File: src/rtl/dmem_burst_master_if.sv
// Bundle of every non-clock signal of dmem_burst_master: command, status,
// write/read data streams and the dmem request port.
interface dmem_burst_master_if #(
    parameter int CNT_W = 16
);
    // Streams follow valid/ready: a word moves on a rising edge where both are
    // high; valid never waits for ready and data stays stable while stalled.
    logic             start_i;
    logic             dir_i;
    logic [31:0]      base_addr_i;
    logic [31:0]      stride_i;
    logic [CNT_W-1:0] count_i;
    logic             busy_o;
    logic             done_o;
    logic             err_o;
    logic [31:0]      wdata_i;
    logic             wdata_valid_i;
    logic             wdata_ready_o;
    logic [31:0]      rdata_o;
    logic             rdata_valid_o;
    logic             rdata_ready_i;
    logic             ext_dmem_req_o;
    logic             ext_dmem_we_o;
    logic [31:0]      ext_dmem_addr_o;
    logic [31:0]      ext_dmem_wdata_o;
    logic             ext_dmem_gnt_i;
    logic             ext_dmem_valid_i;
    logic [31:0]      ext_dmem_rdata_i;
    logic [2:0]       dbg_state_o;

    modport master (
        input  start_i, dir_i, base_addr_i, stride_i, count_i,
        input  wdata_i, wdata_valid_i, rdata_ready_i,
        input  ext_dmem_gnt_i, ext_dmem_valid_i, ext_dmem_rdata_i,
        output busy_o, done_o, err_o, wdata_ready_o, rdata_o, rdata_valid_o,
        output ext_dmem_req_o, ext_dmem_we_o, ext_dmem_addr_o, ext_dmem_wdata_o,
        output dbg_state_o
    );

    modport slave (
        output start_i, dir_i, base_addr_i, stride_i, count_i,
        output wdata_i, wdata_valid_i, rdata_ready_i,
        output ext_dmem_gnt_i, ext_dmem_valid_i, ext_dmem_rdata_i,
        input  busy_o, done_o, err_o, wdata_ready_o, rdata_o, rdata_valid_o,
        input  ext_dmem_req_o, ext_dmem_we_o, ext_dmem_addr_o, ext_dmem_wdata_o,
        input  dbg_state_o
    );
endinterface

File: src/rtl/dmem_burst_master.sv
// Strided burst master: moves count words between the data streams and dmem,
// one request per word, with a grant timeout that aborts the burst.
module dmem_burst_master #(
    parameter int CNT_W   = 16,
    parameter int TIMEOUT = 16
) (
    input  logic                 clk_i,
    input  logic                 rst_i,
    dmem_burst_master_if.master  bus
);
    localparam int TMO_W = $clog2(TIMEOUT + 1);
    localparam logic [TMO_W-1:0] TMO_LAST = TMO_W'(TIMEOUT - 1);

    typedef enum logic [2:0] {
        S_IDLE  = 3'd0,
        S_FETCH = 3'd1,
        S_REQ   = 3'd2,
        S_WAIT  = 3'd3,
        S_OUT   = 3'd4,
        S_DONE  = 3'd5
    } state_t;

    state_t           r_state;
    state_t           w_next;
    logic [31:0]      r_addr;
    logic [31:0]      r_stride;
    logic [31:0]      r_wdata;
    logic [31:0]      r_rdata;
    logic [31:0]      r_addr_hold;
    logic [31:0]      r_wdata_hold;
    logic             r_we_hold;
    logic             r_dir;
    logic             r_err;
    logic [CNT_W-1:0] r_remain;
    logic [TMO_W-1:0] r_tmo;

    logic [CNT_W-1:0] w_remain_dec;
    logic [TMO_W-1:0] w_tmo_inc;
    logic             w_start;
    logic             w_gnt;

    assign w_remain_dec = (r_remain != '0) ? r_remain - 1'b1 : '0;
    assign w_tmo_inc    = r_tmo + 1'b1;
    assign w_start      = (r_state == S_IDLE) && bus.start_i;
    assign w_gnt        = (r_state == S_WAIT) && bus.ext_dmem_gnt_i;

    always_ff @(posedge clk_i) begin
        if (rst_i) begin
            r_state <= S_IDLE;
        end else begin
            r_state <= w_next;
        end
    end

    always_comb begin
        w_next = r_state;
        case (r_state)
            S_IDLE: begin
                if (bus.start_i) begin
                    if (bus.count_i == '0) begin
                        w_next = S_DONE;
                    end else if (bus.dir_i) begin
                        w_next = S_FETCH;
                    end else begin
                        w_next = S_REQ;
                    end
                end
            end
            S_FETCH: if (bus.wdata_valid_i) w_next = S_REQ;
            S_REQ:   w_next = S_WAIT;
            S_WAIT: begin
                if (bus.ext_dmem_gnt_i) begin
                    if (!r_dir) begin
                        w_next = S_OUT;
                    end else if (w_remain_dec == '0) begin
                        w_next = S_DONE;
                    end else begin
                        w_next = S_FETCH;
                    end
                end else if (w_tmo_inc == TMO_LAST) begin
                    w_next = S_DONE;
                end
            end
            S_OUT: begin
                if (bus.rdata_ready_i) begin
                    w_next = (r_remain == '0) ? S_DONE : S_REQ;
                end
            end
            S_DONE:  w_next = S_IDLE;
            default: w_next = S_IDLE;
        endcase
    end

    // Datapath; the *_hold registers keep the dmem port steady between requests.
    always_ff @(posedge clk_i) begin
        if (rst_i) begin
            r_addr       <= '0;
            r_stride     <= '0;
            r_wdata      <= '0;
            r_rdata      <= '0;
            r_addr_hold  <= '0;
            r_wdata_hold <= '0;
            r_we_hold    <= 1'b0;
            r_dir        <= 1'b0;
            r_err        <= 1'b0;
            r_remain     <= '0;
            r_tmo        <= '0;
        end else begin
            if (w_start) begin
                r_addr   <= bus.base_addr_i;
                r_stride <= bus.stride_i;
                r_remain <= bus.count_i;
                r_dir    <= bus.dir_i;
                r_err    <= 1'b0;
            end
            if ((r_state == S_FETCH) && bus.wdata_valid_i) begin
                r_wdata <= bus.wdata_i;
            end
            if (r_state == S_REQ) begin
                r_addr_hold  <= r_addr;
                r_we_hold    <= r_dir;
                r_wdata_hold <= r_wdata;
                r_tmo        <= '0;
            end
            if (w_gnt) begin
                r_addr   <= r_addr + r_stride;
                r_remain <= w_remain_dec;
                r_tmo    <= '0;
                if (!r_dir) begin
                    r_rdata <= bus.ext_dmem_rdata_i;
                end
            end else if (r_state == S_WAIT) begin
                r_tmo <= w_tmo_inc;
                if (w_tmo_inc == TMO_LAST) begin
                    r_err <= 1'b1;
                end
            end
        end
    end

    always_comb begin
        bus.busy_o           = (r_state != S_IDLE);
        bus.done_o           = (r_state == S_DONE);
        bus.err_o            = (r_state == S_DONE) && r_err;
        bus.wdata_ready_o    = (r_state == S_FETCH);
        bus.rdata_valid_o    = (r_state == S_OUT);
        bus.rdata_o          = r_rdata;
        bus.ext_dmem_req_o   = (r_state == S_REQ);
        bus.ext_dmem_addr_o  = r_addr_hold;
        bus.ext_dmem_we_o    = r_we_hold;
        bus.ext_dmem_wdata_o = r_wdata_hold;
        bus.dbg_state_o      = r_state;
        if (r_state == S_REQ) begin
            bus.ext_dmem_addr_o  = r_addr;
            bus.ext_dmem_we_o    = r_dir;
            bus.ext_dmem_wdata_o = r_wdata;
        end
    end
endmodule

File: src/flat_wrapper.sv
// flat-port wrapper written by rule: the top's interface ports become plain ports
module dmem_burst_master_flat 
#(
    parameter int CNT_W   = 16,
    parameter int TIMEOUT = 16
)
  (clk_i, rst_i, bus_start_i, bus_dir_i, bus_base_addr_i, bus_stride_i, bus_count_i, bus_wdata_i, bus_wdata_valid_i, bus_rdata_ready_i, bus_ext_dmem_gnt_i, bus_ext_dmem_valid_i, bus_ext_dmem_rdata_i, bus_busy_o, bus_done_o, bus_err_o, bus_wdata_ready_o, bus_rdata_o, bus_rdata_valid_o, bus_ext_dmem_req_o, bus_ext_dmem_we_o, bus_ext_dmem_addr_o, bus_ext_dmem_wdata_o, bus_dbg_state_o);
  dmem_burst_master_if #(.CNT_W(CNT_W)) bus_i ();
  input  logic clk_i;
  input  logic rst_i;
  input wire logic [$bits(bus_i.start_i)-1:0] bus_start_i;
  input wire logic [$bits(bus_i.dir_i)-1:0] bus_dir_i;
  input wire logic [$bits(bus_i.base_addr_i)-1:0] bus_base_addr_i;
  input wire logic [$bits(bus_i.stride_i)-1:0] bus_stride_i;
  input wire logic [$bits(bus_i.count_i)-1:0] bus_count_i;
  input wire logic [$bits(bus_i.wdata_i)-1:0] bus_wdata_i;
  input wire logic [$bits(bus_i.wdata_valid_i)-1:0] bus_wdata_valid_i;
  input wire logic [$bits(bus_i.rdata_ready_i)-1:0] bus_rdata_ready_i;
  input wire logic [$bits(bus_i.ext_dmem_gnt_i)-1:0] bus_ext_dmem_gnt_i;
  input wire logic [$bits(bus_i.ext_dmem_valid_i)-1:0] bus_ext_dmem_valid_i;
  input wire logic [$bits(bus_i.ext_dmem_rdata_i)-1:0] bus_ext_dmem_rdata_i;
  output wire logic [$bits(bus_i.busy_o)-1:0] bus_busy_o;
  output wire logic [$bits(bus_i.done_o)-1:0] bus_done_o;
  output wire logic [$bits(bus_i.err_o)-1:0] bus_err_o;
  output wire logic [$bits(bus_i.wdata_ready_o)-1:0] bus_wdata_ready_o;
  output wire logic [$bits(bus_i.rdata_o)-1:0] bus_rdata_o;
  output wire logic [$bits(bus_i.rdata_valid_o)-1:0] bus_rdata_valid_o;
  output wire logic [$bits(bus_i.ext_dmem_req_o)-1:0] bus_ext_dmem_req_o;
  output wire logic [$bits(bus_i.ext_dmem_we_o)-1:0] bus_ext_dmem_we_o;
  output wire logic [$bits(bus_i.ext_dmem_addr_o)-1:0] bus_ext_dmem_addr_o;
  output wire logic [$bits(bus_i.ext_dmem_wdata_o)-1:0] bus_ext_dmem_wdata_o;
  output wire logic [$bits(bus_i.dbg_state_o)-1:0] bus_dbg_state_o;
  assign bus_i.start_i = bus_start_i;
  assign bus_i.dir_i = bus_dir_i;
  assign bus_i.base_addr_i = bus_base_addr_i;
  assign bus_i.stride_i = bus_stride_i;
  assign bus_i.count_i = bus_count_i;
  assign bus_i.wdata_i = bus_wdata_i;
  assign bus_i.wdata_valid_i = bus_wdata_valid_i;
  assign bus_i.rdata_ready_i = bus_rdata_ready_i;
  assign bus_i.ext_dmem_gnt_i = bus_ext_dmem_gnt_i;
  assign bus_i.ext_dmem_valid_i = bus_ext_dmem_valid_i;
  assign bus_i.ext_dmem_rdata_i = bus_ext_dmem_rdata_i;
  assign bus_busy_o = bus_i.busy_o;
  assign bus_done_o = bus_i.done_o;
  assign bus_err_o = bus_i.err_o;
  assign bus_wdata_ready_o = bus_i.wdata_ready_o;
  assign bus_rdata_o = bus_i.rdata_o;
  assign bus_rdata_valid_o = bus_i.rdata_valid_o;
  assign bus_ext_dmem_req_o = bus_i.ext_dmem_req_o;
  assign bus_ext_dmem_we_o = bus_i.ext_dmem_we_o;
  assign bus_ext_dmem_addr_o = bus_i.ext_dmem_addr_o;
  assign bus_ext_dmem_wdata_o = bus_i.ext_dmem_wdata_o;
  assign bus_dbg_state_o = bus_i.dbg_state_o;
  dmem_burst_master #(.CNT_W(CNT_W), .TIMEOUT(TIMEOUT)) u_core (.clk_i(clk_i), .rst_i(rst_i), .bus(bus_i));
endmodule
File: config.mk
export PLATFORM = asap7
export DESIGN_NAME = dmem_burst_master_flat
export DESIGN_NICKNAME = d
export VERILOG_FILES = /design/src/rtl/dmem_burst_master_if.sv /design/src/rtl/dmem_burst_master.sv /design/src/flat_wrapper.sv
export SDC_FILE = /design/constraint.sdc
export NUM_CORES = 1
export LEC_CHECK = 0
export BUFFER_PORTS_ARGS = -buffer_cell BUFx2_ASAP7_75t_R
export CAP_MARGIN = 15
export CORE_UTILIZATION = 30
export CORNER = TC
export CTS_BUF_LIST = BUFx2_ASAP7_75t_R
export CTS_CLUSTER_SIZE = 8
export DETAILED_ROUTE_END_ITERATION = 7
export PLACE_DENSITY = 0.54
export SKIP_LAST_GASP = 1
export SYNTH_ARGS = -nofsm -noshare
export SYNTH_HDL_FRONTEND = slang
export SYNTH_SLANG_ARGS = --single-unit
File: constraint.sdc
# times in ps, capacitances in fF
create_clock -name clk_i -period 750 [get_ports clk_i]
set_clock_uncertainty 15 [all_clocks]
set_input_delay 150 -clock clk_i [delete_from_list [all_inputs] [get_ports clk_i]]
set_output_delay 150 -clock clk_i [all_outputs]
set_load 10 [all_outputs]
=== After elaboration in Yosys (flattened, before gate mapping) ===
Index checks and enable logic that the tools add are counted.

* Register bits: 219
* Latch bits: 0
* Bits in writable memories: 0
* Memory bits (read-only): 0
* Bits of input ports: 152
* Output and inout bits: 106
* Memories: 0

* $add $sub $neg: 3
* Multipliers: 0
* Div/mod/pow operators: 0
* Order comparisons: 0
* Equal/unequal tests: 10
* Shifts and indexed selects: 0
* Muxes and demuxes: 25
* Bitwise logic cells: 1
* Reduce and logical (&&, ||, !) cells: 15

{| class="wikitable"
|+ Operator list
! operator !! count
|-
| 32-bit 2-to-1 mux || 4
|-
| 16-bit logical NOT || 3
|-
| 16-bit 2-to-1 mux || 3
|-
| 32-bit adder || 1
|-
| 3-bit 2-to-1 mux || 9
|-
| 16-bit nonzero test || 1
|-
| 16-bit by 1-bit subtractor with 16-bit output (second input constant) || 1
|-
| 3-bit case mux with 5 select lines || 1
|-
| 5-bit 2-to-1 mux || 2
|-
| 3-bit by 2-bit equality test with 1-bit output (second input constant) || 2
|-
| 3-bit equality test (second input constant) || 2
|-
| 2-bit != test (second input constant) || 3
|-
| 5-bit by 1-bit adder with 5-bit output (second input constant) || 1
|-
| 5-bit by 4-bit equality test with 1-bit output (second input constant) || 1
|-
| 1-bit 2-to-1 mux || 5
|-
| 1-bit logical AND || 4
|-
| 4-bit AND reduction || 1
|-
| 2-bit nonzero test || 2
|-
| 3-bit by 1-bit equality test with 1-bit output (second input constant) || 1
|-
| 3-bit logical NOT || 1
|-
| 3-bit by 2-bit != test with 1-bit output (second input constant) || 1
|-
| 3-bit nonzero test || 1
|-
| 2-bit 2-to-1 mux || 1
|-
| 2-bit AND reduction || 1
|-
| 2 further kinds || 2
|}

=== Depth between registers and ports, before layout ===
Gate-level depths: netlist of the first run.

* Depth in word-level cells: 7
* Gate-level depth with buffers: 10
* Gate-level depth less buffers: 10

=== Worst setup path after synthesis of the first run ===
Ideal clock, no wire load.

* Path type: register to output
* Start point: register u_core.r_state[0] (netlist: u_core.bus.dbg_state_o[0])
* End point: output bus_ext_dmem_wdata_o[23]
* Data arrival time: 310.3 ps
* Slack: 274.7 ps
* Cell stages (with the launch flop): 9
* Buffers on the path: 3
* Cells stage by stage: DFFHQNx1 BUFx2 INVx2 OR3x1 BUFx2 INVx2 BUFx2 AND2x2 AOI21x1

* Longest elaborated chain between the ends: 2

{| class="wikitable"
|+ RTL lines
! item !! line !! RTL
|-
| from (decl) || dmem_burst_master.sv:23 || <nowiki>state_t r_state;</nowiki>
|-
| from (signal assigned) || dmem_burst_master.sv:51 || <nowiki>r_state <= w_next;</nowiki>
|-
| 3-bit by 2-bit equality test with 1-bit output || - ||
|-
| via bus_ext_dmem_req_o || flat_wrapper.sv:28 || <nowiki>output wire logic [$bits(bus_i.ext_dmem_req_o)-1:0] bus_ext_dmem_req_o;</nowiki>
|-
| 32-bit 2-to-1 mux || - ||
|-
| to (decl) || flat_wrapper.sv:31 || <nowiki>output wire logic [$bits(bus_i.ext_dmem_wdata_o)-1:0] bus_ext_dmem_wdata_o;</nowiki>
|}

The timed path passes the listed nets, and every way through them passes these cells.

=== Final worst setup path of the first run ===
* Start point: register u_core.r_state[2] (netlist: u_core.bus.dbg_state_o[2])
* End point: output bus_ext_dmem_addr_o[13]

* Longest elaborated chain between the ends: 2

{| class="wikitable"
|+ RTL lines
! item !! line !! RTL
|-
| 3-bit by 2-bit equality test with 1-bit output || dmem_burst_master.sv:153 || <nowiki>if (r_state == S_REQ) begin</nowiki>
|-
| 32-bit 2-to-1 mux || - ||
|-
| to (decl) || flat_wrapper.sv:30 || <nowiki>output wire logic [$bits(bus_i.ext_dmem_addr_o)-1:0] bus_ext_dmem_addr_o;</nowiki>
|}

No other way between the ends.

==> results of run 1 <==
-- stage by stage --
| stage | area, µm² | cells | util | hold slack (ps) | worst slack, ps |
|---|---|---|---|---|---|
| 6_report | 198 | 1752 | 0.342 | 51.8 | 105 |
| 5_1_grt | 198 | 1752 | 0.342 | 33.0 | 59.6 |
| 4_1_cts | 198 | 1752 | 0.342 | 43.0 | 88.5 |
| 3_5_place_dp | 193 | 1676 | 0.332 | 52.3 | 218 |
| 3_3_place_gp | 193 | 1676 | 0.332 | 52.3 | 219 |
| 2_1_floorplan | 176 | 1335 | - | 50.8 | 275 |
-- layer usage --
layer	up-vias	routed length [µm]	track usage
M6	0	0	0
M5	0	176	0.0220
M2	7197	1910	0.190
M7	-	0	0
M1	5042	-	-
M3	704	2010	0.146
M4	168	494	0.0291
-- power by group through the flow --
stage,combinational (mW),sequential (mW),clock [mW]
floorplan,1.05,0.607,0
global placement,1.19,0.647,0
detailed placement,1.19,0.648,0
CTS,1.19,0.631,0.237
global route,1.23,0.638,0.252
finish,1.19,0.630,0.230
-- worst paths after layout --
kind,start,endpoint
worst min register to register,u_core.r_addr_hold[5]$_SDFF_PP0_,u_core.r_addr_hold[5]$_SDFF_PP0_
worst max register to register,u_core.bus.dbg_state_o[2]$_SDFFE_PP0P_,u_core.r_addr[17]$_SDFFE_PP0P_
worst min-delay path,u_core.r_addr_hold[5]$_SDFF_PP0_,u_core.r_addr_hold[5]$_SDFF_PP0_
worst max-delay path,u_core.bus.dbg_state_o[2]$_SDFFE_PP0P_,bus_ext_dmem_addr_o[13]
-- worst reg2reg max path, delay by kind of cell, from the launching register on --
family / cells / stage delay, ps
simple gates: 4 / 263
compound gates: 1 / 114
flops: 1 / 88
-- kinds of logic after synthesis --
logic type / after synthesis / synth area share
AO/OA/AOI/OAI: 410 / 0.268
XOR/XNOR: 64 / 0.0588
adder cells (fa/ha/maj): 24 / 0.0183
buffers and inverters: 188 / 0.0664
flip-flops: 219 / 0.364
AND/OR/NAND/NOR: 430 / 0.225
-- flip-flops by register name, summed over array words and instances (netlist names) --
name,flops
u_core.r_tmo,5
u_core.r_wdata,32
u_core.r_addr_hold,32
u_core.bus.rdata_o,32
u_core.r_addr,32
u_core.r_wdata_hold,32
u_core.bus.dbg_state_o,3
u_core.r_dir,1
u_core.r_remain,16
u_core.r_we_hold,1
u_core.r_err,1
u_core.r_stride,32
-- cell type report --
class / count / share of cell area
tap: 178 / 0.0262
timing repair buffer: 267 / 0.0999
clock buffer: 61 / 0.0224
sequential: 219 / 0.322
inverter: 84 / 0.0191
clock inverter: 15 / 0.00537
multi-input combinational: 928 / 0.505
-- cells in the final DEF (no fill, tap or decap), types with 9 or more instances in the layout --
master    netlist  layout
AO32x1         15      15
AOI21x1        69      69
MAJx2          23      23
OA211x2       126     126
AND4x1         16      16
XOR2x2         39      39
AO21x1         62      62
NAND2x1       123     123
OR2x2          37      37
OA21x2         80      80
AND3x1         30      30
INVx2           5      16
BUFx2          91     317
OR3x1          16      16
AND2x2        154     154
OAI21x1        14      14
XNOR2x2        21      21
NOR2x1         24      24
AO221x1        10      10
DFFHQNx1      219     219
NAND3x1         9       9
INVx1          79      78
==> impl_metrics.csv, run 1 <==
group,metric,value,unit
finish,fillers,2819,
global_route,grt_usage,0.0789,
logic_synthesis,synth_top_area_frac,0.364,
setup_path,reg2reg_depth,5,
setup_path,critPathArrivalTime,480,ps
setup_path,cp.depth,6,
sta,worst_slew_pin_slew,213,ps
sta,tns,0,ps
logic_synthesis,ys_ff_latch,219,
finish,fin_nets,1697,
global_route,grt_pass1_vias,11900,
power_and_ir_drop,p_leak,182,nW
floorplanning,core_area,580,µm²
power_and_ir_drop,power.switching,972,µW
power_and_ir_drop,power,2.05,mW
worst_hold_path,hold_class,"reg2reg",
routing,drt_iter0_drc,254,
routing,num_vias,13100,
clocking,path_clk_slew,26,ps
logic_synthesis,avgSynthCellArea,0.132,µm²
power_and_ir_drop,p_per_area,10300,nW/µm²
job,drv_cap,0,
logic_synthesis,synth_cells,1335,
clocking,cts.sinks,219,
power_and_ir_drop,power.share.combinational,0.580,
sta,maxSlewViolCount,0,
logic_synthesis,yosysMostFrequentCell,"DFFHQNx1",
setup_path,endpoint_kind,"primary output",
power_and_ir_drop,p_int,1.07,mW
placement,gp_congestion,0.556,
power_and_ir_drop,netSwitchingFraction,0.475,
floorplanning,num_rows,89,
clocking,root_buffer,"BUFx2",
floorplanning,dieWidth,26.2,µm
sta,final-hold-violation-count,0,
status,status,"finished, final reports clean",
logic_synthesis,synth-main-ff-cell,"DFFHQNx1",
setup_path,reg2reg_slack,250,ps
logic_synthesis,yosysWarnings,1,
clocking,hold_buffers,0,
clocking,tritoncts,"done",
routing,dr.pass1.iters,4,
setup_path,crit_buf_inv,3,
floorplanning,die_h,26.2,µm
logic_synthesis,synthArstFlopShare,0,
logic_synthesis,synth_common_cells,"DFFHQNx1 (219), AND2x2 (154), OA211x2 (126), NAND2x1 (123), BUFx2 (91)",
floorplanning,start_util,0.303,
sta,slew_headroom,0.334,
logic_synthesis,yosys.area.top_type,"DFFHQNx1",
floorplanning,ios,258,
routing,drc,0,
clocking,postCtsSetupBuffers,0,
placement,port_buffers,256,
finish,n_antenna_cell,0,
logic_synthesis,synth_area,176,µm²
worst_hold_path,hold_depth,2,
sta,setup_viol_count_final,0,
clocking,clk_latency,110,ps
clocking,cts_buffers,44,
setup_path,cp_cell_sequence,"INVx2, OR3x1, INVx2, AND2x2, AOI21x1, BUFx2",
setup_path,required,585,ps
routing,wl,4.59,mm
global_route,grt_max_degree,79,
setup_path,cpPeakStageDelay,93,ps
sta,finalCriticalPeriod,645,ps
routing,wl_per_cell,2.62,µm
setup_path,crit_path_top_delay_cell,"INVx2",
clocking,h-tree-depth,2,
clocking,clock_path_buffers,3,
sta,finalCritPeriodShare,0.860,
placement,hpwl,3.26,mm
setup_path,crit_family,"buffers and inverters",
global_route,overflow,0,
setup_path,critPathMostFrequentCell,"INVx2",
routing,ant_nets,0,
setup_path,worstSetupStartpointType,"flop",
global_route,grt_first_pass_wirelength,6.79,mm
finish,multiInputGateArea,100,µm²
sta,grt_setup_unrepaired,"no",
logic_synthesis,synth.net_count,1488,
logic_synthesis,ys_types,46,
logic_synthesis,yosysSeqAreaShare,0.364,
finish,area_growth_syn_to_layout,12.9,%
setup_path,crit_path_max_fanout,55,
power_and_ir_drop,seqPwrFrac,0.308,
finish,seqCellArea,63.9,µm²
power_and_ir_drop,ir_drop,2.57,mV
power_and_ir_drop,clkPwrFrac,0.113,
setup_path,critical_path_class,"reg2out",
finish,drive_above_1_share,0.540,
routing,via_per_inst,7.48,
floorplanning,die_area,686,µm²
sta,fmax,1550,MHz
clocking,cts-resized-gates,0,
logic_synthesis,yosys-top-cells-area,"DFFHQNx1 (36%), OA211x2 (8.4%), AND2x2 (7.7%), NAND2x1 (6.1%), OA21x2 (4.6%)",
No activity file was read; power rests on OpenSTA's default activity.
==> inputs of run 2 (changes only) <==
CORE_ASPECT_RATIO = 0.9   (was unset)
TNS_END_PERCENT = 5   (was unset)
==> impl_metrics.csv, run 2 (synthesized netlist as in run 1, its figures left out) <==
group,metric,value,unit
status,status,"finished, final reports clean",
routing,ant_nets,0,
global_route,overflow,0,
setup_path,critPathArrivalTime,471,ps
clocking,root_buffer,"BUFx2",
routing,drc,0,
clocking,cts_buffers,43,
routing,via_per_inst,7.42,
worst_hold_path,hp-start,"u_core.r_wdata_hold[4]$_SDFF_PP0_",
floorplanning,start_util,0.304,
clocking,postCtsSetupBuffers,0,
clocking,cts.sinks,219,
floorplanning,num_rows,84,
finish,fin_cells,1772,
clocking,path_clk_slew,25,ps
routing,route.m4.wl,463,µm
setup_path,r2r_start,"u_core.bus.dbg_state_o[1]$_SDFFE_PP0P_",
sta,finalCritPeriodShare,0.849,
global_route,grt_first_pass_wirelength,6.91,mm
routing,wl_m2,2.05,mm
floorplanning,die_h,25.0,µm
global_route,grt_max_degree,113,
routing,wl_per_cell,2.64,µm
global_route,grt_pass1_vias,11900,
finish,layout_commonest_cell,"BUFx2",
sta,grt_setup_unrepaired,"no",
sta,tns,0,ps
finish,drive_above_1_share,0.536,
placement,gp_congestion,0.566,
placement,hpwl,3.29,mm
sta,fmax,1570,MHz
worst_hold_path,hold_class,"reg2reg",
setup_path,cp-startpoint,"u_core.bus.dbg_state_o[2]$_SDFFE_PP0P_",
routing,dr.pass1.iters,5,
power_and_ir_drop,p_leak,181,nW
finish,n_antenna_cell,0,
finish,area_growth_syn_to_layout,12.9,%
setup_path,critical_path_class,"reg2out",
sta,maxSlewViolCount,0,
finish,fillers,2803,
sta,final-hold-violation-count,0,
clocking,clk_latency,109,ps
setup_path,worstSetupStartpointType,"flop",
routing,drt_iter0_drc,300,
clocking,clock_path_buffers,3,
floorplanning,ios,258,
placement,placed_cells,1708,
power_and_ir_drop,p_per_area,10200,nW/µm²
setup_path,crit_path_max_fanout,46,
sta,slew_headroom,0.0273,
finish,fin_nets,1695,
job,drv_cap,0,
clocking,cts-resized-gates,0,
floorplanning,die_area,686,µm²
power_and_ir_drop,ir_drop,2.11,mV
clocking,hold_buffers,0,
floorplanning,core_area,577,µm²
finish,final_cell_mix,"BUFx2 (314), DFFHQNx1 (219), AND2x2 (154), OA211x2 (126), NAND2x1 (123)",
sta,finalCriticalPeriod,636,ps
setup_path,required,585,ps
placement,port_buffers,256,
floorplanning,dieWidth,27.5,µm
routing,dr_wl_m3,1.95,mm
routing,wl,4.68,mm
routing,num_vias,13100,
clocking,h-tree-depth,2,
sta,worst_slew_pin_slew,311,ps
clocking,tritoncts,"done",
sta,setup_viol_count_final,0,
setup_path,endpoint_kind,"primary output",
global_route,grt_usage,0.0799,
-- run 2: cell count changes in the layout (fill, tap and decap cells not counted), sizes merged --
| cell | change |
|---|---|
| BUF | -4 |
| INV | -9 |
-- run 2: worst max-delay path: stages (launching register included) --
cell	delay, ps
DFFHQNx1	88
INVx2	25
OR3x1	41
INVx2	27
BUFx3	66
AND2x2	41
AOI21x1	12
BUFx2	44
-- run 2: layout make-up --
class | instances | area, µm² | share of cell area
Clock buffer | 58 | 4.23 | 0.0213
Clock inverter | 6 | 0.467 | 0.00235
Inverter | 84 | 3.79 | 0.0191
Multi-Input combinational cell | 928 | 100 | 0.505
Sequential cell | 219 | 63.9 | 0.322
Tap cell | 211 | 6.15 | 0.0310
Timing Repair Buffer | 266 | 19.8 | 0.0997
-- run 2: layer usage --
metal,global-route usage,up-vias,part of all wire
M7,0,-,0
M4,0.0327,185,0.099
M6,0,0,0
M5,0.0254,0,0.046
M2,0.196,7194,0.44
M3,0.140,737,0.42
M1,-,5027,-
-- run 2: path summary, 6_finish.rpt --
kind	slack [ps]	endpoint	cells past startpoint
setup reg to reg	299	u_core.bus.rdata_o[22]$_SDFFE_PP0P_	5
setup / recovery	114	bus_ext_dmem_wdata_o[16]	7
hold / removal	52	u_core.r_wdata_hold[4]$_SDFF_PP0_	2
hold reg to reg	52	u_core.r_wdata_hold[4]$_SDFF_PP0_	2
-- run 2: power breakdown --
group          switching (mW)  internal (mW)  leakage (nW)  total (mW)
Sequential              0.105          0.525          48.8       0.631
Clock                   0.133         0.0794          4.47       0.213
Combinational           0.722          0.465           128        1.19
-- run 2: per-stage QoR --
stage | utilization | total power [mW] | instance area (µm²) | hold slack [ps] | setup WS, ps
CTS | 0.344 | 2.05 | 198 | 44.1 | 98.5
global route | 0.344 | 2.11 | 198 | 33.0 | 73.4
detailed placement | 0.336 | 1.84 | 194 | 52.5 | 222
global placement | 0.336 | 1.83 | 194 | 52.2 | 222
floorplan | - | 1.65 | 176 | 50.8 | 275
finish | 0.344 | 2.03 | 198 | 52.1 | 114
==> inputs of run 3 (changes only) <==
PLACE_DENSITY = 0.56   (was 0.54)
clock period = 550 ps   (was 750 ps; I/O delays follow)
==> impl_metrics.csv, run 3 (synthesized netlist as in run 1, its figures left out) <==
group,metric,value,unit
global_route,overflow,0,
routing,wl,4.59,mm
routing,via_per_inst,7.35,
floorplanning,start_util,0.304,
clocking,cts.sinks,219,
sta,setup_viol_count_final,0,
finish,fillers,2781,
worst_hold_path,hold_depth,2,
sta,fmax,1890,MHz
routing,wl_per_cell,2.57,µm
clocking,cts_buffers,42,
clocking,tritoncts,"done",
status,status,"finished, final reports clean",
clocking,h-tree-depth,2,
routing,dr.pass1.iters,6,
sta,finalCriticalPeriod,529,ps
floorplanning,dieWidth,27.5,µm
clocking,hold_buffers,0,
power_and_ir_drop,ir_drop,3.31,mV
clocking,clock_path_buffers,3,
finish,layout_commonest_cell,"BUFx2",
floorplanning,die_h,25.0,µm
routing,drc,0,
floorplanning,ios,258,
setup_path,worstSetupStartpointType,"flop",
floorplanning,num_rows,84,
sta,slew_headroom,0.334,
placement,port_buffers,256,
setup_path,crit_path_max_fanout,31,
clocking,root_buffer,"BUFx2",
worst_hold_path,min_to,"u_core.r_stride[10]$_SDFFE_PP0P_",
worst_hold_path,hold_class,"in2reg",
global_route,gr-usage-m3,0.136,
placement,hpwl,3.26,mm
job,drv_cap,0,
global_route,busiest_layer,"M2",
setup_path,critical_path_class,"reg2out",
clocking,path_clk_slew,27,ps
power_and_ir_drop,power,2.80,mW
global_route,grt_first_pass_wirelength,6.77,mm
setup_path,reg2reg_depth,10,
routing,num_vias,13100,
setup_path,cp_cell_sequence,"INVx3, OR3x2, INVx2, BUFx4f, AND2x2, AOI21x1, BUFx2",
finish,area_growth_syn_to_layout,14.3,%
setup_path,r2r_start,"u_core.r_addr[1]$_SDFFE_PP0P_",
sta,worst_slew_pin_slew,213,ps
floorplanning,core_area,577,µm²
setup_path,crit_path_top_delay_cell,"DFFHQNx2",
sta,finalCritPeriodShare,0.961,
power_and_ir_drop,p_leak,185,nW
setup_path,critPathArrivalTime,404,ps
setup_path,reg2reg_slack,123,ps
sta,maxSlewViolCount,0,
setup_path,cpPeakStageDelay,77,ps
sta,tns,0,ps
finish,drive_above_1_share,0.547,
routing,drt_iter0_drc,284,
floorplanning,die_area,686,µm²
setup_path,worst_r2r_endpoint,"u_core.r_addr[22]$_SDFFE_PP0P_",
sta,final-hold-violation-count,0,
clocking,clk_latency,107,ps
global_route,grt_pass1_vias,12000,
power_and_ir_drop,p_per_area,13900,nW/µm²
routing,ant_nets,0,
global_route,grt_max_degree,80,
finish,n_antenna_cell,0,
sta,grt_setup_unrepaired,"no",
worst_hold_path,hp-start,"bus_stride_i[10]",
setup_path,required,425,ps
global_route,grtUsagem2,0.193,
finish,fin_nets,1704,
global_route,grt_usage,0.0781,
finish,final_cell_mix,"BUFx2 (303), DFFHQNx1 (217), AND2x2 (154), OA211x2 (126), NAND2x1 (115)",
setup_path,endpoint_kind,"primary output",
placement,gp_congestion,0.564,
global_route,use_m4,0.0300,
==> run 3: cell types whose count changed in the layout (fill, tap and decap cells not counted), sizes merged <==
cell and change:
INV +5, BUF +7
==> run 3: how the worst max path moves through the flow <==
stage                                                start                       end  slack, ps  cells after the start
global route        u_core.bus.dbg_state_o[0]$_SDFFE_PP0P_   bus_ext_dmem_addr_o[17]        0.5                      6
finish              u_core.bus.dbg_state_o[0]$_SDFFE_PP0P_   bus_ext_dmem_addr_o[13]         21                      7
detailed placement  u_core.bus.dbg_state_o[0]$_SDFFE_PP0P_   bus_ext_dmem_addr_o[17]        110                      6
floorplan           u_core.bus.dbg_state_o[0]$_SDFFE_PP0P_  bus_ext_dmem_wdata_o[23]        115                      8
global placement    u_core.bus.dbg_state_o[0]$_SDFFE_PP0P_   bus_ext_dmem_addr_o[16]        112                      6
CTS                 u_core.bus.dbg_state_o[0]$_SDFFE_PP0P_   bus_ext_dmem_addr_o[16]        0.3                      6
==> run 3: layer usage <==
metal  share of wire  vias to the layer above  wire [µm]
M1                 -                     5048          -
M4             0.097                      190        445
M3              0.42                      747       1920
M6                 0                        0          0
M7                 0                        -          0
M5             0.049                        0        225
M2              0.44                     7128       2000
==> run 3: layout make-up <==
class / count / area [µm²] / area share
Tap cell: 211 / 6.15 / 0.0307
Sequential cell: 219 / 63.9 / 0.318
Multi-Input combinational cell: 928 / 101 / 0.501
Inverter: 84 / 3.81 / 0.0190
Clock inverter: 11 / 0.729 / 0.00363
Clock buffer: 55 / 4.01 / 0.0200
Timing Repair Buffer: 276 / 21.5 / 0.107
==> run 3: what timing repair did <==
item	CTS	global route
pin swaps	0	2
setup buffers	0	3
cloned	0	1
endpoints found under the setup margin	12	48
resized for setup	2	26
==> run 3: power by group <==
part           internal, mW  switching [mW]
combinational         0.653           0.996
sequential            0.717           0.144
clock                 0.105           0.185
==> run 3: metrics by stage <==
| step | hold slack (ps) | util | std cells | setup slack [ps] | area (µm²) |
|---|---|---|---|---|---|
| 2_1_floorplan | 50.8 | - | 1335 | 115 | 176 |
| 3_5_place_dp | 52.4 | 0.337 | 1714 | 110 | 194 |
| 6_report | 18.2 | 0.348 | 1784 | 21.5 | 201 |
| 4_1_cts | 7.41 | 0.345 | 1780 | 0.275 | 199 |
| 3_3_place_gp | 52.2 | 0.337 | 1714 | 112 | 194 |
| 5_1_grt | 0.924 | 0.348 | 1784 | 0.541 | 201 |
==> run 3: worst max-delay path: cells and delay by family (launching register included) <==
kind	cells	cell delay, ps
compound gates	1	14
buf+inv	4	117
flops	1	77
simple gates	2	79
